This run uses the ASAP7 PDK with modified .lib files. The gates' delay, capacitance and power values were changed, so the results differ from those of the original ASAP7. The other PDK files (.lef, .gds, wire RC) are unchanged.

### config.mk
export PLATFORM = asap7
export DESIGN_NAME = jtbubl_snd_if_flat
export DESIGN_NICKNAME = d
export VERILOG_FILES = /design/src/rtl/jtbubl_snd_if_if.sv /design/src/rtl/jtbubl_snd_if.sv /design/src/flat_wrapper.sv
export SDC_FILE = /design/constraint.sdc
export NUM_CORES = 1
export LEC_CHECK = 0
export BUFFER_PORTS_ARGS = -buffer_cell BUFx3_ASAP7_75t_R
export CELL_PAD_IN_SITES_DETAIL_PLACEMENT = 1
export CELL_PAD_IN_SITES_GLOBAL_PLACEMENT = 2
export CORE_ASPECT_RATIO = 0.6
export CORE_MARGIN = 1.2
export CORE_UTILIZATION = 39
export CORNER = TC
export DETAILED_ROUTE_END_ITERATION = 10
export PLACE_DENSITY = 0.82
export RECOVER_POWER = 25
export SLEW_MARGIN = 15
export SYNTH_ARGS = -nofsm -noshare
export SYNTH_HDL_FRONTEND = slang
export SYNTH_SLANG_ARGS = --single-unit
export TC_NLDM_LIB_FILES = /design/modified/asap7sc7p5t_AO_RVT_TT_nldm_211120.lib /design/modified/asap7sc7p5t_INVBUF_RVT_TT_nldm_220122.lib /design/modified/asap7sc7p5t_OA_RVT_TT_nldm_211120.lib /design/modified/asap7sc7p5t_SIMPLE_RVT_TT_nldm_211120.lib /design/modified/asap7sc7p5t_SEQ_RVT_TT_nldm_220123.lib
### constraint.sdc
# times in ps, capacitances in fF
create_clock -name clk -period 561 [get_ports clk]
set_input_delay 168.3 -clock clk [delete_from_list [all_inputs] [get_ports clk]]
set_output_delay 168.3 -clock clk [all_outputs]
set_load 10 [all_outputs]
### src/rtl/jtbubl_snd_if_if.sv
// Main-CPU bus window shared between the CPU (master) and the sound port (slave).
interface jtbubl_snd_if_if;
    logic       cs;
    logic [1:0] addr;
    logic       rd_n;
    logic       wr_n;
    logic [7:0] din;
    logic [7:0] dout;
    logic       irq_n;

    modport master (output cs, addr, rd_n, wr_n, din, input dout, irq_n);
    modport slave  (input cs, addr, rd_n, wr_n, din, output dout, irq_n);
endinterface

### src/rtl/jtbubl_snd_if.sv
// Main-CPU side of the Bubble Bobble sound link: command/reply latches,
// reply IRQ and the sound subsystem reset sequencer.
module jtbubl_snd_if #(
    parameter int RST_HOLD = 16,
    parameter int CW       = 8
) (
    input  logic                 clk,
    input  logic                 rstn,
    jtbubl_snd_if_if.slave       bus,
    output logic [7:0]           snd_latch,
    output logic                 snd_stb,
    input  logic                 snd_flag,
    input  logic [7:0]           main_latch,
    input  logic                 main_stb,
    output logic                 main_flag,
    output logic                 snd_rstn
);
    typedef enum logic [1:0] {HOLD, RUN, SOFT} state_t;

    localparam logic [CW-1:0] HOLD_CNT = CW'(RST_HOLD);

    state_t        state;
    logic [CW-1:0] cnt;
    logic          wr_l, rd_l, stb_l;
    logic          wr_e, rd_e, stb_rise;
    logic [7:0]    rply;
    logic          ovr, irq_en, soft_rst, irq_q;
    logic [7:0]    dout_c;

    assign wr_e     = bus.cs & ~bus.wr_n & wr_l;
    assign rd_e     = bus.cs & ~bus.rd_n & rd_l;
    assign stb_rise = main_stb & ~stb_l;

    always_ff @(posedge clk or negedge rstn) begin
        if (!rstn) begin
            wr_l  <= 1'b1;
            rd_l  <= 1'b1;
            stb_l <= 1'b0;
        end else begin
            wr_l  <= bus.wr_n;
            rd_l  <= bus.rd_n;
            stb_l <= main_stb;
        end
    end

    // While the sound side is in reset its flags are forced clear and strobes are suppressed
    always_ff @(posedge clk or negedge rstn) begin
        if (!rstn) begin
            snd_latch <= 8'h00;
            snd_stb   <= 1'b0;
            rply      <= 8'h00;
            main_flag <= 1'b0;
            ovr       <= 1'b0;
            irq_en    <= 1'b0;
            soft_rst  <= 1'b0;
            irq_q     <= 1'b1;
        end else begin
            snd_stb <= 1'b0;
            irq_q   <= ~(irq_en & main_flag);
            if (wr_e) begin
                case (bus.addr)
                    2'd0: begin
                        snd_latch <= bus.din;
                        if (snd_rstn) begin
                            snd_stb <= 1'b1;
                            if (!snd_flag) ovr <= 1'b1;
                        end
                    end
                    2'd1:    irq_en   <= bus.din[0];
                    2'd3:    soft_rst <= bus.din[0];
                    default: ;
                endcase
            end
            if (rd_e && bus.addr == 2'd1) ovr <= 1'b0;
            if (snd_rstn && stb_rise) begin
                rply      <= main_latch;
                main_flag <= 1'b1;
            end else if (rd_e && bus.addr == 2'd0) begin
                main_flag <= 1'b0;
            end
            if (!snd_rstn) begin
                main_flag <= 1'b0;
                ovr       <= 1'b0;
            end
        end
    end

    always_ff @(posedge clk or negedge rstn) begin
        if (!rstn) begin
            state    <= HOLD;
            cnt      <= HOLD_CNT;
            snd_rstn <= 1'b0;
        end else begin
            case (state)
                HOLD: begin
                    if (soft_rst) begin
                        state    <= SOFT;
                        snd_rstn <= 1'b0;
                    end else if (cnt == '0) begin
                        state    <= RUN;
                        snd_rstn <= 1'b1;
                    end else begin
                        cnt <= cnt - 1'b1;
                    end
                end
                RUN: begin
                    if (soft_rst) begin
                        state    <= SOFT;
                        snd_rstn <= 1'b0;
                    end
                end
                SOFT: begin
                    snd_rstn <= 1'b0;
                    if (!soft_rst) begin
                        cnt   <= HOLD_CNT;
                        state <= HOLD;
                    end
                end
                default: begin
                    state    <= HOLD;
                    snd_rstn <= 1'b0;
                end
            endcase
        end
    end

    always_comb begin
        dout_c = 8'hFF;
        if (bus.cs && !bus.rd_n) begin
            case (bus.addr)
                2'd0:    dout_c = rply;
                2'd1:    dout_c = {4'hF, irq_en, ovr, ~snd_flag, main_flag};
                2'd2:    dout_c = 8'hFF;
                default: dout_c = {7'h7F, soft_rst};
            endcase
        end
    end

    assign bus.dout  = dout_c;
    assign bus.irq_n = irq_q;
endmodule

### src/flat_wrapper.sv
// flat-port wrapper written by rule: the top's interface ports become plain ports
module jtbubl_snd_if_flat 
#(
    parameter int RST_HOLD = 16,
    parameter int CW       = 8
)
  (clk, rstn, snd_latch, snd_stb, snd_flag, main_latch, main_stb, main_flag, snd_rstn, bus_cs, bus_addr, bus_rd_n, bus_wr_n, bus_din, bus_dout, bus_irq_n);
  jtbubl_snd_if_if bus_i ();
  input  logic clk;
  input  logic rstn;
  output logic [7:0] snd_latch;
  output logic snd_stb;
  input  logic snd_flag;
  input  logic [7:0] main_latch;
  input  logic main_stb;
  output logic main_flag;
  output logic snd_rstn;
  input wire logic [$bits(bus_i.cs)-1:0] bus_cs;
  input wire logic [$bits(bus_i.addr)-1:0] bus_addr;
  input wire logic [$bits(bus_i.rd_n)-1:0] bus_rd_n;
  input wire logic [$bits(bus_i.wr_n)-1:0] bus_wr_n;
  input wire logic [$bits(bus_i.din)-1:0] bus_din;
  output wire logic [$bits(bus_i.dout)-1:0] bus_dout;
  output wire logic [$bits(bus_i.irq_n)-1:0] bus_irq_n;
  assign bus_i.cs = bus_cs;
  assign bus_i.addr = bus_addr;
  assign bus_i.rd_n = bus_rd_n;
  assign bus_i.wr_n = bus_wr_n;
  assign bus_i.din = bus_din;
  assign bus_dout = bus_i.dout;
  assign bus_irq_n = bus_i.irq_n;
  jtbubl_snd_if #(.RST_HOLD(RST_HOLD), .CW(CW)) u_core (.clk(clk), .rstn(rstn), .bus(bus_i), .snd_latch(snd_latch), .snd_stb(snd_stb), .snd_flag(snd_flag), .main_latch(main_latch), .main_stb(main_stb), .main_flag(main_flag), .snd_rstn(snd_rstn));
endmodule
### asap7_excerpts/config.mk
# From asap7/config.mk (excerpt)
# A value set with ?= is a default, which the design's own settings replace.
export DONT_USE_CELLS          = *x1p*_ASAP7* *xp*_ASAP7*
export DONT_USE_CELLS          += SDF* ICG*
export PLACE_DENSITY ?= 0.60
export MIN_ROUTING_LAYER       ?= M2
export MIN_CLK_ROUTING_LAYER   ?= M4
export MAX_ROUTING_LAYER       ?= M7
### asap7_excerpts/tech.lef
# From asap7/lef/asap7_tech_1x_201209.lef (excerpt)
LAYER M1
  TYPE ROUTING ;
  DIRECTION VERTICAL ;
  PITCH 0.036 ;
  WIDTH 0.018 ;
END M1
LAYER M2
  TYPE ROUTING ;
  DIRECTION HORIZONTAL ;
  WIDTH 0.018 ;
  PITCH 0.045 0.036 ;
END M2
LAYER M3
  TYPE ROUTING ;
  DIRECTION VERTICAL ;
  PITCH 0.036 ;
  WIDTH 0.018 ;
END M3
LAYER M4
  TYPE ROUTING ;
  DIRECTION HORIZONTAL ;
  PITCH 0.048 ;
  WIDTH 0.024 ;
END M4
LAYER M5
  TYPE ROUTING ;
  DIRECTION VERTICAL ;
  PITCH 0.048 ;
  WIDTH 0.024 ;
END M5
LAYER M6
  TYPE ROUTING ;
  DIRECTION HORIZONTAL ;
  PITCH 0.064 ;
  WIDTH 0.032 ;
END M6
LAYER M7
  TYPE ROUTING ;
  DIRECTION VERTICAL ;
  PITCH 0.064 ;
  WIDTH 0.032 ;
  TYPE ROUTING ;
  DIRECTION VERTICAL ;
END M7
# From asap7/lef/asap7sc7p5t_28_R_1x_220121a.lef (excerpt)
SITE asap7sc7p5t
  CLASS CORE ;
  SIZE 0.054 BY 0.270 ;
END asap7sc7p5t
### asap7_excerpts/setRC.tcl
# From asap7/setRC.tcl (excerpt)
# kohm/um and fF/um, for estimates until the routed wires are extracted.
set_layer_rc -layer M2 -resistance 4.62311E-02 -capacitance 1.84542E-01
set_layer_rc -layer M3 -resistance 3.63251E-02 -capacitance 1.53955E-01
set_layer_rc -layer M4 -resistance 2.03083E-02 -capacitance 1.89434E-01
set_layer_rc -layer M5 -resistance 1.93005E-02 -capacitance 1.71593E-01
set_layer_rc -layer M6 -resistance 1.18619E-02 -capacitance 1.76146E-01
set_layer_rc -layer M7 -resistance 1.25311E-02 -capacitance 1.47030E-01
set_wire_rc -signal -resistance 3.23151E-02 -capacitance 1.73323E-01
set_wire_rc -clock -resistance 5.13971E-02 -capacitance 1.44549E-01
### asap7_excerpts/modified/cells.lib
/* modified .lib (not the original values) */
/* Excerpt of the modified library that the flow read. Cells: for some kinds of gate, the type with
   the most instances after synthesis (run 1). It also covers part of the worst setup path after
   synthesis (run 1). Some of that path's arcs have their delay table, with only the index points
   near the path's slews and loads. The other tables are samples, cut to their first index points.
   Units and nominal conditions, the same in each file, are given once. Other cells, attributes and
   tables are omitted. */
/* /design/modified/asap7sc7p5t_AO_RVT_TT_nldm_211120.lib (modified) */
library (asap7sc7p5t_AO_RVT_TT_nldm_211120) {
  delay_model : table_lookup;
  capacitive_load_unit (1,ff);
  leakage_power_unit : "1pW";
  time_unit : "1ps";
  voltage_unit : "1V";
  nom_voltage : 0.7;
  lu_table_template (delay_template_7x7_x1) {
    variable_1 : input_net_transition;
    variable_2 : total_output_net_capacitance;
  }
  cell (AO21x1_ASAP7_75t_R) {
    area : 0.08748;
    leakage_power () {
      value : 58.2398;
    }
    pin (Y) {
      direction : output;
      function : "(A1 * A2) + (B)";
      timing () {
        related_pin : "A1";
        timing_sense : positive_unate;
        timing_type : combinational;
        cell_rise (delay_template_7x7_x1) {
          index_1 ("5, 10, 20");
          index_2 ("0.72, 1.44, 2.88");
          values ( \
            "16.6602, 19.9302, 25.8721", \
            "17.7672, 21.0356, 26.9721", \
            "19.8007, 23.0725, 29.0211" \
          );
        }
      }
    }
    pin (A1) {
      direction : input;
      capacitance : 0.44482;
    }
    pin (A2) {
      direction : input;
      capacitance : 0.456016;
    }
    pin (B) {
      direction : input;
      capacitance : 0.45659;
    }
  }
}
/* /design/modified/asap7sc7p5t_INVBUF_RVT_TT_nldm_220122.lib (modified) */
library (asap7sc7p5t_INVBUF_RVT_TT_nldm_211120) {
  lu_table_template (delay_template_7x7_x1) {
    variable_1 : input_net_transition;
    variable_2 : total_output_net_capacitance;
  }
  cell (BUFx6f_ASAP7_75t_R) {
    area : 0.1458;
    leakage_power () {
      value : 200.543;
    }
    pin (Y) {
      direction : output;
      function : "A";
      timing () {
        related_pin : "A";
        timing_sense : positive_unate;
        timing_type : combinational;
        cell_rise (delay_template_7x7_x1) {
          index_1 ("5, 10, 20");
          index_2 ("5.76, 11.52");
          values ( \
            "25.8367, 32.258", \
            "28.443, 34.8734", \
            "33.4196, 39.8234" \
          );
        }
      }
    }
    pin (A) {
      direction : input;
      capacitance : 1.03447;
    }
  }
  cell (INVx1_ASAP7_75t_R) {
    area : 0.04374;
    leakage_power () {
      value : 24.5562;
    }
    pin (Y) {
      direction : output;
      function : "!A";
      timing () {
        related_pin : "A";
        timing_sense : negative_unate;
        timing_type : combinational;
        cell_rise (delay_template_7x7_x1) {
          index_1 ("5, 10, 20, 40");
          index_2 ("5.76, 11.52, 23.04");
          values ( \
            "27.2454, 50.188, 96.0361", \
            "29.0254, 51.9559, 97.7417", \
            "32.7821, 55.5922, 101.511", \
            "40.3615, 63.1381, 108.876" \
          );
        }
        cell_fall (delay_template_7x7_x1) {
          index_1 ("10, 20");
          index_2 ("2.88, 5.76");
          values ( \
            "14.9852, 24.3907", \
            "18.5857, 27.974" \
          );
        }
      }
    }
    pin (A) {
      direction : input;
      capacitance : 0.557935;
    }
  }
}
/* /design/modified/asap7sc7p5t_OA_RVT_TT_nldm_211120.lib (modified) */
library (asap7sc7p5t_OA_RVT_TT_nldm_211120) {
  lu_table_template (delay_template_7x7_x1) {
    variable_1 : input_net_transition;
    variable_2 : total_output_net_capacitance;
  }
  power_lut_template (power_template_7x7_x1) {
    variable_1 : input_transition_time;
    variable_2 : total_output_net_capacitance;
  }
  cell (OA21x2_ASAP7_75t_R) {
    area : 0.10206;
    leakage_power () {
      value : 69.3506;
    }
    pin (Y) {
      direction : output;
      function : "(A1 * B) + (A2 * B)";
      timing () {
        related_pin : "A1";
        timing_sense : positive_unate;
        timing_type : combinational;
        cell_rise (delay_template_7x7_x1) {
          index_1 ("5, 10, 20");
          index_2 ("1.44, 2.88");
          values ( \
            "24.8212, 29.161", \
            "26.6109, 30.9477", \
            "30.5063, 34.7773" \
          );
        }
      }
      internal_power () {
        related_pin : "B";
        when : "(!A1 * A2)";
        rise_power (power_template_7x7_x1) {
          index_1 ("5, 10");
          index_2 ("1.44, 2.88, 5.76");
          values ( \
            "0.14932, 0.156536, 0.163857", \
            "0.146137, 0.153135, 0.160643" \
          );
        }
      }
    }
    pin (A1) {
      direction : input;
      capacitance : 0.593512;
    }
    pin (A2) {
      direction : input;
      capacitance : 0.625833;
    }
    pin (B) {
      direction : input;
      capacitance : 0.61274;
    }
  }
}
/* /design/modified/asap7sc7p5t_SIMPLE_RVT_TT_nldm_211120.lib (modified) */
library (asap7sc7p5t_SIMPLE_RVT_TT_nldm_211120) {
  lu_table_template (delay_template_7x7_x1) {
    variable_1 : input_net_transition;
    variable_2 : total_output_net_capacitance;
  }
  power_lut_template (power_template_7x7_x1) {
    variable_1 : input_transition_time;
    variable_2 : total_output_net_capacitance;
  }
  cell (AND3x1_ASAP7_75t_R) {
    area : 0.08748;
    leakage_power () {
      value : 45.342;
    }
    pin (Y) {
      direction : output;
      function : "(A * B * C)";
      timing () {
        related_pin : "B";
        timing_sense : positive_unate;
        timing_type : combinational;
        cell_fall (delay_template_7x7_x1) {
          index_1 ("5, 10, 20, 40");
          index_2 ("0.72, 1.44");
          values ( \
            "22.5082, 26.636", \
            "25.3582, 29.5032", \
            "30.6254, 34.7797", \
            "38.5434, 42.8504" \
          );
        }
      }
    }
    pin (A) {
      direction : input;
      capacitance : 0.695911;
    }
    pin (B) {
      direction : input;
      capacitance : 0.652558;
    }
    pin (C) {
      direction : input;
      capacitance : 0.651702;
    }
  }
  cell (NAND2x1_ASAP7_75t_R) {
    area : 0.08748;
    leakage_power () {
      value : 73.9008;
    }
    pin (Y) {
      direction : output;
      function : "(!A) + (!B)";
      timing () {
        related_pin : "A";
        timing_sense : negative_unate;
        timing_type : combinational;
        cell_rise (delay_template_7x7_x1) {
          index_1 ("5, 10, 20");
          index_2 ("0.72, 1.44");
          values ( \
            "9.96202, 12.8076", \
            "11.6088, 14.5478", \
            "15.1207, 18.0043" \
          );
        }
      }
      internal_power () {
        related_pin : "B";
        rise_power (power_template_7x7_x1) {
          index_1 ("5, 10");
          index_2 ("0.72, 1.44");
          values ( \
            "0.137665, 0.143142", \
            "0.13225, 0.13654" \
          );
        }
      }
    }
    pin (A) {
      direction : input;
      capacitance : 0.772343;
    }
    pin (B) {
      direction : input;
      capacitance : 0.772458;
    }
  }
  cell (NOR2x1_ASAP7_75t_R) {
    area : 0.08748;
    leakage_power () {
      value : 50.0583;
    }
    pin (Y) {
      direction : output;
      function : "(!A * !B)";
      timing () {
        related_pin : "A";
        timing_sense : negative_unate;
        timing_type : combinational;
        cell_rise (delay_template_7x7_x1) {
          index_1 ("5, 10");
          index_2 ("0.72, 1.44");
          values ( \
            "11.965, 15.582", \
            "13.9035, 17.549" \
          );
        }
      }
    }
    pin (A) {
      direction : input;
      capacitance : 0.901224;
    }
    pin (B) {
      direction : input;
      capacitance : 0.915462;
    }
  }
  cell (OR3x1_ASAP7_75t_R) {
    area : 0.08748;
    leakage_power () {
      value : 70.1384;
    }
    pin (Y) {
      direction : output;
      function : "(A) + (B) + (C)";
      timing () {
        related_pin : "C";
        timing_sense : positive_unate;
        timing_type : combinational;
        cell_fall (delay_template_7x7_x1) {
          index_1 ("10, 20, 40");
          index_2 ("0.72, 1.44");
          values ( \
            "42.7388, 48.0261", \
            "45.8089, 51.0888", \
            "51.2301, 56.5621" \
          );
        }
      }
    }
    pin (A) {
      direction : input;
      capacitance : 0.514613;
    }
    pin (B) {
      direction : input;
      capacitance : 0.481164;
    }
    pin (C) {
      direction : input;
      capacitance : 0.481413;
    }
  }
  cell (TIEHIx1_ASAP7_75t_R) {
    area : 0.04374;
    leakage_power () {
      value : 0.438416;
    }
    pin (H) {
      direction : output;
      function : "1";
    }
  }
  cell (XOR2x2_ASAP7_75t_R) {
    area : 0.16038;
    leakage_power () {
      value : 117.255;
    }
    pin (Y) {
      direction : output;
      function : "(A * !B) + (!A * B)";
      timing () {
        related_pin : "A";
        timing_sense : positive_unate;
        timing_type : combinational;
        when : "!B";
        cell_rise (delay_template_7x7_x1) {
          index_1 ("5, 10, 20");
          index_2 ("1.44, 2.88, 5.76");
          values ( \
            "20.3816, 23.8383, 29.7624", \
            "21.449, 24.9032, 30.8273", \
            "23.428, 26.8662, 32.7696" \
          );
        }
      }
    }
    pin (A) {
      direction : input;
      capacitance : 1.08659;
    }
    pin (B) {
      direction : input;
      capacitance : 1.147;
    }
  }
}
/* /design/modified/asap7sc7p5t_SEQ_RVT_TT_nldm_220123.lib (modified) */
library (asap7sc7p5t_SEQ_RVT_TT_nldm_220123) {
  lu_table_template (delay_template_7x7) {
    variable_1 : input_net_transition;
    variable_2 : total_output_net_capacitance;
  }
  power_lut_template (passive_power_template_7x1) {
    variable_1 : input_transition_time;
  }
  cell (DFFASRHQNx1_ASAP7_75t_R) {
    area : 0.37908;
    leakage_power () {
      value : 161.591;
    }
    pin (QN) {
      direction : output;
      function : "IQN";
      timing () {
        related_pin : "CLK";
        timing_sense : non_unate;
        timing_type : rising_edge;
        cell_rise (delay_template_7x7) {
          index_1 ("5, 10");
          index_2 ("0.72, 1.44, 2.88");
          values ( \
            "49.7474, 54.7784, 63.0516", \
            "51.4204, 56.4497, 64.7285" \
          );
        }
      }
    }
    pin (CLK) {
      direction : input;
      capacitance : 0.495302;
      internal_power () {
        when : "(!D * !RESETN * !SETN * !QN)";
        rise_power (passive_power_template_7x1) {
          index_1 ("5, 10, 20");
          values ( \
            "0.170889, 0.169029, 0.165906" \
          );
        }
      }
    }
    pin (D) {
      direction : input;
      capacitance : 0.600997;
    }
    pin (RESETN) {
      direction : input;
      capacitance : 0.791575;
    }
    pin (SETN) {
      direction : input;
      capacitance : 1.15501;
    }
    ff (IQN,IQNN) {
      clear : "!SETN";
      clocked_on : "CLK";
      next_state : "!D";
      preset : "!RESETN";
    }
  }
}
(results with the modified .lib)
* Word level (Yosys, flattened, before mapping)
Index checks and enable logic that the tools add are counted.
** Cells by class
- Add/sub/neg operators :: 1
- Equality and inequality tests :: 14
- Muxes and demuxes :: 26
- Bitwise gates (word level) :: 11
- Reductions and logical operators :: 16
** Operators by type and width (number)
- $mux 8 :: 4
- $pmux 8 s3 :: 1
- $pmux 8 s2 :: 1
- $mux 1 :: 14
- $ne 3x3->1 const B :: 4
- $logic_not 8->1 :: 1
- $mux 2 :: 4
- $reduce_and 2->1 :: 4
- $sub 8x1->8 const B :: 1
- $and 1x1->1 :: 6
- $eq 2x2->1 const B :: 3
- $ne 2x2->1 const B :: 3
- $pmux 2 s3 :: 1
- $reduce_and 3->1 :: 2
- $not 1->1 :: 5
- $eq 2x1->1 const B :: 2
- $logic_and 1x1->1 :: 4
- $logic_not 2->1 :: 2
- $reduce_and 4->1 :: 1
- $ne 3x1->1 const B :: 1
- $ne 2x1->1 const B :: 1
- $pmux 1 s2 :: 1
- $reduce_bool 2->1 :: 1
- $logic_not 1->1 :: 1
** Word-level totals
- Register bits :: 36
- Input bits :: 25
- Logic and storage cells :: 82

* Depth between registers and ports, before layout
Gate-level depths: netlist (run 1).
- Depth after elaboration :: 7
- Gate-level depth with buffers :: 6

* Least setup slack after synthesis (run 1)
No wires, ideal clock.
- Kind :: input -> output
- Start point :: in bus_addr[0]
- End point :: out bus_dout[0]
- Arrival time :: 340.1 ps
- Required time :: 392.7 ps
- Slack :: 52.6 ps
- Stages on the path :: 5
- Buffers on the path :: 1
- Cells stage by stage :: BUFx6f INVx1 OR3x1 AND3x1 INVx1
** On the way
- Cells in the longest elaborated chain, start to end :: 3
- Elaborated cells on any way between the ends :: 5
- Those cells by class :: 2 x eq/ne; 2 x mux; 1 x reduce/logical
** RTL lines
- start: declaration :: RTL line flat_wrapper.sv:19 : input wire logic [$bits(bus_i.addr)-1:0] bus_addr;
- $eq 2x2->1 (tied with other cells) :: RTL line jtbubl_snd_if.sv:130 : case (bus.addr)
- $pmux 8 s3 (*) :: RTL line jtbubl_snd_if.sv:130
- $mux 8 (*) :: RTL line jtbubl_snd_if.sv:129 : if (bus.cs && !bus.rd_n) begin
- end: declaration :: RTL line flat_wrapper.sv:23 : output wire logic [$bits(bus_i.dout)-1:0] bus_dout;
Every way passes the cells marked *; elsewhere a longest branch is shown, timed or not.

* Worst setup path after layout (run 1)
Ends and elaborated chain as after synthesis.

* Cells and area after synthesis (run 1), for the excerpt's cell types
** Instances and area
- DFFASRHQNx1 :: number 36, area of all instances 13.647 um^2
- NAND2x1 :: number 26, area of all instances 2.274 um^2
- INVx1 :: number 18, area of all instances 0.787 um^2
- OA21x2 :: number 14, area of all instances 1.429 um^2
- AO21x1 :: number 14, area of all instances 1.225 um^2
- NOR2x1 :: number 13, area of all instances 1.137 um^2
- AND3x1 :: number 5, area of all instances 0.437 um^2
- OR3x1 :: number 4, area of all instances 0.350 um^2
- BUFx6f :: number 2, area of all instances 0.292 um^2
- XOR2x2 :: number 1, area of all instances 0.160 um^2
- TIEHIx1 :: number 1, area of all instances 0.044 um^2
- types not in the excerpt (18) :: number 33, area of all instances 4.097 um^2
- total :: number 167, area of all instances 25.880 um^2

* Worst setup path after synthesis (run 1), arc by arc
No wires, ideal clock.
** Start of the path
- Kind :: input -> output
- Input arrival :: 168.3 ps
** Arc by arc
- BUFx6f :: arc A -> Y, edge in and out rise -> rise, input slew 0.0 ps, fanout 9, load capacitance 5.86 fF, cell delay 23.3 ps, output arrival 191.6 ps
- INVx1 :: arc A -> Y, edge in and out rise -> fall, input slew 19.5 ps, fanout 7, load capacitance 4.74 fF, cell delay 24.5 ps, output arrival 216.1 ps
- OR3x1 :: arc C -> Y, edge in and out fall -> fall, input slew 34.9 ps, fanout 1, load capacitance 0.64 fF, cell delay 49.2 ps, output arrival 265.3 ps
- AND3x1 :: arc B -> Y, edge in and out fall -> fall, input slew 17.5 ps, fanout 1, load capacitance 0.56 fF, cell delay 28.4 ps, output arrival 293.7 ps
- INVx1 :: arc A -> Y, edge in and out fall -> rise, input slew 11.4 ps, fanout 1, load capacitance 10.00 fF, cell delay 46.4 ps, output arrival 340.1 ps
** End of the path
- Arrival time :: 340.1 ps
- Required time :: 392.7 ps
- Slack :: 52.6 ps

(results with the modified .lib)
==> impl_metrics.tcl, run 1 <==
set metrics [dict create \
    critical_path_class "in2out" \
    cts_tree "built" \
    gp_congestion 0.534 \
    ir_drop_v 0.00271 \
    final_max_slew_viol_count 0 \
    cts_buffers 5 \
    wl_m2_um 251 \
    numPortBuffers 44 \
    syn_avg_cell_area_sq_um 0.155 \
    fmax_mhz 1840 \
    path_max_fanout 9 \
    hpwl_um 409 \
    cts.repair.resized 0 \
    max_cap_violations 0 \
    die_x_um 12.9 \
    syn-instance-count 167 \
    ys_types 29 \
    first_global_vias 1721 \
    clk-insertion-delay-late_ps 81 \
    cts-hold-fix-buffers 0 \
    h-tree-depth 2 \
    antenna_left 0 \
    tns_ps 0 \
    dr.pass1.iters 2 \
    placed_area_sq_um 31.8 \
    leakage_nw 11.8 \
    drcViolationCount 0 \
    cts.clk_slew.worst_paths_ps 53 \
    crit_arrival_ps 375 \
    wl_per_cell_um 1.81 \
    endpoint_kind "output pin" \
    seq_area_frac_synth 0.527 \
    dpl_worst_slack_ps 20.0 \
    cts_sinks 36 \
    fin_hold_ws_ps 56.7 \
    dieHeight_um 8.71 \
    wl_m3_um 209 \
    nets 272 \
    diodes 0 \
    fp-row-count 22 \
    hold_class "reg2reg" \
    timing.final.crit_share 0.968 \
    final_common_cell "BUFx3" \
    routed_via_density 6.17 \
    drive_gt1_frac 0.310 \
    die_area_sq_um 112 \
    clockRootBuffer "BUFx2" \
    fin_crit_ps 543 \
    worstMarginPinSlew_ps 267 \
    overflow 0 \
    start_kind "primary input" \
    synth_seq_cells 36 \
    power_density_nw_per_um2 6100 \
    finalHoldViolCount 0 \
    max-slew-margin-rel 0.167 \
    synth_area_sq_um 25.9 \
    clockBufferDepth 2 \
    setup_viol 0 \
    vias 1802 \
    most-common-layout-cells "BUFx3, DFFASRHQNx1, TIEHIx1, NAND2x1, INVx1" \
    required_ps 393 \
    cts_setup_buffers 0 \
    ios 45 \
    grtUsageTotal 0.0596 \
    yosysWarnings 1 \
    worst_slack_ps 17.8 \
    grt_first_pass_wirelength_um 864 \
    status "finished clean" \
    wl_m4_um 46 \
    start_util 0.418 \
    grt_max_degree 37 \
    power_mw 0.197 \
    core_sq_um 61.9 \
    drt-total-wl_um 529 \
    area_growth_pct 25.0 \
    grt_setup_unrepaired "false" \
    final_area_sq_um 32.4 \
    drtIter0Drc 61 \
    clock_skew_ps 8.14 \
]
-- state kept, by name, indices dropped and copies added, names as in the netlist, 2 cells and up --
register	count
u_core.state	2
u_core.snd_latch	8
u_core.cnt	8
u_core.rply	8
-- cell type report --
class | count | area [sq um]
fillers | 429 | 29.6
flip-flops and latches | 36 | 13.6
multi-input cells | 104 | 10.5
repair buffers | 45 | 3.88
tie cells | 36 | 1.57
well taps | 44 | 1.28
inverters | 19 | 0.846
clock buffers | 6 | 0.510
clock inverters | 2 | 0.146
-- synthesized netlist by cell type --
| cell | n | area, sq um |
|---|---|---|
| OA211x2 | 2 | 0.233 |
| AO211x2 | 1 | 0.233 |
| BUFx2 | 2 | 0.146 |
| OR2x2 | 1 | 0.0875 |
| OR5x1 | 2 | 0.233 |
| INVx1 | 18 | 0.787 |
| AOI211x1 | 1 | 0.175 |
| INVx2 | 1 | 0.0583 |
| NAND2x1 | 26 | 2.27 |
| AND2x2 | 2 | 0.175 |
| TIEHIx1 | 1 | 0.0437 |
| AND4x1 | 2 | 0.204 |
| AOI21x1 | 3 | 0.350 |
| AOI22x1 | 1 | 0.146 |
| AND5x1 | 2 | 0.233 |
| NOR2x1 | 13 | 1.14 |
| OR3x1 | 4 | 0.350 |
| BUFx3 | 2 | 0.175 |
| XOR2x2 | 1 | 0.160 |
| OAI21x1 | 4 | 0.467 |
| BUFx6f | 2 | 0.292 |
| AO21x1 | 14 | 1.22 |
| AND3x1 | 5 | 0.437 |
| DFFASRHQNx1 | 36 | 13.6 |
| AO31x2 | 1 | 0.233 |
| OAI22x1 | 4 | 0.583 |
| BUFx12f | 1 | 0.262 |
| AND3x2 | 1 | 0.102 |
| OA21x2 | 14 | 1.43 |
-- logic make-up (layout without fill, tap and decap cells) --
kind of cell           after synthesis  in the layout  synth area share
flip-flops                          36             36             0.527
XOR/XNOR                             1              1           0.00620
buffers and inverters               26             72            0.0665
AND/OR/NAND/NOR                     58             58             0.202
AO/OA/AOI/OAI                       45             45             0.196
other                                1             36           0.00169
-- where the power goes --
group | internal, mW | switching, mW
Clock | 0.0106 | 0.0271
Sequential | 0.0562 | 0.0183
Combinational | 0.0311 | 0.0539
Total | 0.0979 | 0.0994
-- per-layer routing --
layer	global-route usage	vias to the layer above	part of all wire
M7	0	-	0
M1	-	678	-
M2	0.159	1010	0.47
M3	0.0901	94	0.40
M6	0	0	0
M5	0.0210	0	0.042
M4	0.0260	20	0.087
-- final timing paths --
check / startpoint / end / slack (ps) / cells past startpoint
setup / recovery: bus_addr[0] / bus_dout[0] / 18 / 6
setup reg to reg: u_core.snd_rstn$_DFFE_PN0P_ / u_core.rply[3]$_DFFE_PN0P_ / 267 / 4
min in group asynchronous: rstn / u_core.rply[1]$_DFFE_PN0P_ / 140 / 1
hold reg to reg: u_core.cnt[7]$_DFFE_PN0P_ / u_core.cnt[7]$_DFFE_PN0P_ / 57 / 1
max in group asynchronous: rstn / u_core.rd_l$_DFF_PN1_ / 318 / 1
hold / removal: u_core.cnt[7]$_DFFE_PN0P_ / u_core.cnt[7]$_DFFE_PN0P_ / 57 / 1
-- per-stage QoR --
step	std cells	util
after floorplan	202	-
after global placement	284	0.513
after detailed placement	284	0.513
after CTS	292	0.524
after global routing	292	0.523
final	292	0.523
-- worst max-delay path, cell delays in order --
cell and delay, ps:
BUFx3 33, INVx1 35, OR3x1 53, AND3x1 30
INVx1 9, BUFx3 44
Note: power is estimated with default switching activity, not from simulation.
==> inputs of run 2 (changes only) <==
--- a/config.mk
+++ b/config.mk
@@ -5,15 +5,16 @@
 export SDC_FILE = /design/constraint.sdc
 export NUM_CORES = 1
 export LEC_CHECK = 0
+export ABC_AREA = 1
 export BUFFER_PORTS_ARGS = -buffer_cell BUFx3_ASAP7_75t_R
 export CELL_PAD_IN_SITES_DETAIL_PLACEMENT = 1
 export CELL_PAD_IN_SITES_GLOBAL_PLACEMENT = 2
-export CORE_ASPECT_RATIO = 0.6
+export CORE_ASPECT_RATIO = 0.7
 export CORE_MARGIN = 1.2
 export CORE_UTILIZATION = 39
 export CORNER = TC
 export DETAILED_ROUTE_END_ITERATION = 10
-export PLACE_DENSITY = 0.82
+export PLACE_DENSITY = 0.83
 export RECOVER_POWER = 25
 export SLEW_MARGIN = 15
 export SYNTH_ARGS = -nofsm -noshare
(results with the modified .lib)
==> impl_metrics.tcl, run 2 <==
set metrics [dict create \
    endpoint_kind "output pin" \
    timing.final.crit_share 0.933 \
    worstMarginPinSlew_ps 262 \
    drive_gt1_frac 0.219 \
    drtIter0Drc 48 \
    numPortBuffers 44 \
    path_max_fanout 5 \
    synth_top_area_cell "DFFASRHQNx1" \
    wl_per_cell_um 1.53 \
    drt-total-wl_um 525 \
    cts_setup_buffers 0 \
    most-common-layout-cells "NAND2x1, BUFx3, INVx1, DFFASRHQNx1, TIEHIx1" \
    grt_first_pass_wirelength_um 871 \
    antenna_left 0 \
    grt_max_degree 37 \
    fill_cells 520 \
    synth.most_common_cell "NAND2x1" \
    dr.pass1.iters 3 \
    dp_cells 337 \
    cts_tree "built" \
    start_util 0.403 \
    die_area_sq_um 122 \
    routed_via_density 5.51 \
    crit_arrival_ps 355 \
    max_cap_violations 0 \
    final_common_cell "NAND2x1" \
    overflow 0 \
    ios 45 \
    max-slew-margin-rel 0.181 \
    yosysWarnings 1 \
    synth_area_leaders "DFFASRHQNx1, NAND2x1, INVx1, NOR2x1, OAI21x1" \
    area_growth_pct 22.8 \
    synth_top_area_share 0.471 \
    largestRegisters "u_core.cnt: 8 flops, u_core.rply: 8 flops, u_core.snd_latch: 8 flops" \
    cts.repair.resized 0 \
    hold_depth 1 \
    cts_sinks 36 \
    status "finished clean" \
    syn_avg_cell_area_sq_um 0.137 \
    ys_types 23 \
    drcViolationCount 0 \
    required_ps 393 \
    grt_setup_unrepaired "false" \
    synth_commonest_cells "NAND2x1, INVx1, DFFASRHQNx1" \
    h-tree-depth 2 \
    wl_m2_um 246 \
    core_sq_um 72.0 \
    finalHoldViolCount 0 \
    layout.cells.non_filler 344 \
    clk-insertion-delay-late_ps 81 \
    ir_drop_v 0.00191 \
    setup_viol 0 \
    vias 1896 \
    seq_area_frac_synth 0.471 \
    clock_skew_ps 7.40 \
    clockBufferDepth 2 \
    async_flop_share 1.00 \
    gp_congestion 0.559 \
    cts.clk_slew.worst_paths_ps 53 \
    clockRootBuffer "BUFx2" \
    synth_flop_cell "DFFASRHQNx1" \
    diodes 0 \
    first_global_vias 1868 \
    wl_m4_um 33 \
    die_x_um 12.7 \
    power_density_nw_per_um2 6610 \
    dieHeight_um 9.61 \
    cts_buffers 5 \
    fin_crit_ps 523 \
    tns_ps 0 \
    grtUsageTotal 0.0557 \
    final_max_slew_viol_count 0 \
    start_kind "primary input" \
    synth_seq_cells 36 \
    syn-instance-count 212 \
    fmax_mhz 1910 \
    nets 317 \
    critical_path_class "in2out" \
    wl_m3_um 217 \
    power_mw 0.236 \
    leakage_nw 13.2 \
    hpwl_um 409 \
    hold_class "reg2reg" \
    synth_area_sq_um 29.0 \
    reg2regPathDepth 6 \
    cts-hold-fix-buffers 0 \
    fp-row-count 26 \
]
## run 2: critical path, stage by stage
cell	delay [ps]
BUFx3	23
INVx1	11
NOR2x1	21
NAND2x1	25
NOR2x1	37
NAND2x1	19
BUFx3	49
## run 2: final cells by class
class                   instances  area [sq um]  share of cell area
flip-flops and latches         36          13.6               0.383
multi-input cells             125          12.5               0.351
repair buffers                 45          3.88               0.109
inverters                      43          1.97              0.0553
tie cells                      36          1.57              0.0442
well taps                      52          1.52              0.0426
clock buffers                   5         0.365              0.0102
clock inverters                 2         0.175             0.00491
## run 2: per-layer routing
layer | vias up | share of wire | global-route usage
M3 | 67 | 0.41 | 0.0976
M2 | 1035 | 0.47 | 0.134
M7 | - | 0 | 0
M1 | 761 | - | -
M4 | 33 | 0.063 | 0.0200
M6 | 0 | 0 | 0
M5 | 0 | 0.053 | 0.0217
## run 2: worst paths after layout
path                                                         to                 startpoint  slack, ps
worst max-delay path                                bus_dout[5]                     bus_cs         38
worst min-delay path                  u_core.cnt[7]$_DFFE_PN0P_  u_core.cnt[7]$_DFFE_PN0P_         52
worst max register to register        u_core.cnt[2]$_DFFE_PN0P_  u_core.cnt[0]$_DFFE_PN0P_        302
worst min register to register        u_core.cnt[7]$_DFFE_PN0P_  u_core.cnt[7]$_DFFE_PN0P_         52
max in group asynchronous             u_core.cnt[4]$_DFFE_PN1P_                       rstn        321
min in group asynchronous       u_core.snd_latch[2]$_DFFE_PN0P_                       rstn        141
## run 2: cells by family after synthesis
logic type / after synthesis / synth area share
AND/OR/NAND/NOR: 86 / 0.285
buffers and inverters: 50 / 0.0970
AO/OA/AOI/OAI: 39 / 0.146
flip-flops: 36 / 0.471
other: 1 / 0.00151
## run 2: where the power goes
group / switching (mW) / total [mW] / internal (mW)
combinational: 0.0847 / 0.120 / 0.0356
sequential: 0.0200 / 0.0801 / 0.0601
clock: 0.0271 / 0.0351 / 0.00796
## run 2: stage by stage
stage / cell area (sq um) / utilization / hold slack [ps] / setup WS [ps]
2_1_floorplan: 30.5 / - / 50.7 / 91.5
3_3_place_gp: 35.1 / 0.488 / 52.5 / 39.9
3_5_place_dp: 35.1 / 0.488 / 53.3 / 36.8
4_1_cts: 35.7 / 0.495 / 51.9 / 35.9
5_1_grt: 35.6 / 0.495 / 54.3 / 23.7
6_report: 35.6 / 0.495 / 51.6 / 37.7
==> inputs of run 3 (changes only) <==
--- a/config.mk
+++ b/config.mk
@@ -5,7 +5,6 @@
 export SDC_FILE = /design/constraint.sdc
 export NUM_CORES = 1
 export LEC_CHECK = 0
-export ABC_AREA = 1
 export BUFFER_PORTS_ARGS = -buffer_cell BUFx3_ASAP7_75t_R
 export CELL_PAD_IN_SITES_DETAIL_PLACEMENT = 1
 export CELL_PAD_IN_SITES_GLOBAL_PLACEMENT = 2
@@ -14,7 +13,7 @@
 export CORE_UTILIZATION = 39
 export CORNER = TC
 export DETAILED_ROUTE_END_ITERATION = 10
-export PLACE_DENSITY = 0.83
+export PLACE_DENSITY = 0.82
 export RECOVER_POWER = 25
 export SLEW_MARGIN = 15
 export SYNTH_ARGS = -nofsm -noshare
(results with the modified .lib)
==> impl_metrics.tcl, run 3 (synthesis gave the netlist of run 1 again) <==
set metrics [dict create \
    tns_ps 0 \
    fin_util 0.523 \
    hold_depth 1 \
    top_layer "M5" \
    wl_m2_um 219 \
    crit_arrival_ps 374 \
    clockRootBuffer "BUFx2" \
    numPortBuffers 44 \
    final_max_slew_viol_count 0 \
    overflow 0 \
    required_ps 393 \
    largestRegisters "u_core.cnt: 8 flops, u_core.rply: 8 flops, u_core.snd_latch: 8 flops" \
    start_kind "primary input" \
    final_common_cell "BUFx3" \
    first_global_vias 1818 \
    dp_cells 289 \
    diodes 0 \
    vias 1761 \
    reg2regPathDepth 4 \
    start_util 0.413 \
    clockBufferDepth 2 \
    grtUsageTotal 0.0595 \
    timing.final.crit_share 0.966 \
    clk-insertion-delay-late_ps 83 \
    endpoint_kind "output pin" \
    path_max_fanout 6 \
    cts_setup_buffers 0 \
    cts.clk_slew.worst_paths_ps 54 \
    wl_m3_um 236 \
    dieHeight_um 9.22 \
    layout.cells.non_filler 297 \
    power_density_nw_per_um2 6180 \
    dr.pass1.iters 3 \
    reg2reg_slack_ps 239 \
    worstMarginPinSlew_ps 255 \
    gp_congestion 0.559 \
    area_growth_pct 26.6 \
    grt_setup_unrepaired "false" \
    drt-total-wl_um 520 \
    wl_per_cell_um 1.75 \
    setup.worst_path.start "bus_cs" \
    routed_via_density 5.93 \
    finalHoldViolCount 0 \
    fin_crit_ps 542 \
    cts_buffers 5 \
    cts.repair.resized 0 \
    cts_sinks 36 \
    cts-hold-fix-buffers 0 \
    ir_drop_v 0.00120 \
    fp-row-count 24 \
    hold_class "reg2reg" \
    leakage_nw 12.0 \
    fmax_mhz 1840 \
    drtIter0Drc 26 \
    clock_skew_ps 8.16 \
    cts_tree "built" \
    most-common-layout-cells "BUFx3, DFFASRHQNx1, TIEHIx1, NAND2x1, INVx1" \
    r2r-start "u_core.wr_l$_DFF_PN1_" \
    h-tree-depth 2 \
    grt_max_degree 37 \
    status "finished clean" \
    dpl_worst_slack_ps 21.1 \
    max_cap_violations 0 \
    setup_viol 0 \
    die_area_sq_um 112 \
    ios 45 \
    max-slew-margin-rel 0.203 \
    die_x_um 12.1 \
    r2r_end "u_core.snd_latch[7]$_DFFE_PN0P_" \
    core_sq_um 62.6 \
    critical_path_class "in2out" \
    wl_m4_um 43 \
    drive_gt1_frac 0.313 \
    min_from "u_core.cnt[7]$_DFFE_PN0P_" \
    worst_slack_ps 18.8 \
    nets 273 \
    grt_first_pass_wirelength_um 863 \
    drcViolationCount 0 \
    holdPathEnd "u_core.cnt[7]$_DFFE_PN0P_" \
    antenna_left 0 \
    hpwl_um 413 \
]
==> run 3: cell count changes in the layout (fill, tap and decap cells not counted), moves of 4 or more <==
cell	delta
AND3x1	+4
AOI21x1	-4
INVx1	-22
NAND2x1	-29
NAND3x1	-7
NOR2x1	-5
OA21x2	+11
OAI21x1	-8
OAI22x1	+4
OR3x1	+4
==> run 3: layer usage <==
metal / GRT usage / up-vias
M7: 0 / -
M6: 0 / 0
M5: 0.0220 / 0
M4: 0.0272 / 29
M3: 0.110 / 80
M2: 0.132 / 972
M1: - / 680
==> run 3: cell type report <==
class                   count  area [sq um]
inverters                  19         0.846
clock inverters             1        0.0729
repair buffers             46          3.97
flip-flops and latches     36          13.6
clock buffers               7         0.787
multi-input cells         104          10.5
well taps                  48          1.40
tie cells                  36          1.57
fillers                   450          29.9
==> run 3: where the power goes <==
group          switching [mW]  leakage, nW  total [mW]  internal (mW)
registers              0.0185         3.60      0.0747         0.0562
logic                  0.0536         7.93      0.0848         0.0312
clock network          0.0263        0.513      0.0430         0.0167
==> run 3: worst max-delay path by stage <==
| stage | to | slack [ps] | cells after the start |
|---|---|---|---|
| after floorplan | bus_dout[0] | 53 | 5 |
| after global placement | bus_dout[5] | 23 | 6 |
| after detailed placement | bus_dout[7] | 21 | 6 |
| after CTS | bus_dout[7] | 21 | 6 |
| after global routing | bus_dout[7] | 9 | 6 |
| final | bus_dout[7] | 19 | 6 |
==> run 3: critical path: stages <==
cell and delay (ps):
BUFx3 22, INVx1 13, OR3x1 63, NOR2x1 43
NAND2x1 14, BUFx3 47
==> run 3: stage by stage <==
step | power, mW | hold WS, ps | cell area, sq um
after floorplan | 0.145 | 54.7 | 27.4
final | 0.203 | 56.6 | 32.8
after global placement | 0.160 | 58.9 | 32.0
after CTS | 0.204 | 57.9 | 32.8
after global routing | 0.212 | 60.4 | 32.8
after detailed placement | 0.162 | 59.6 | 32.0
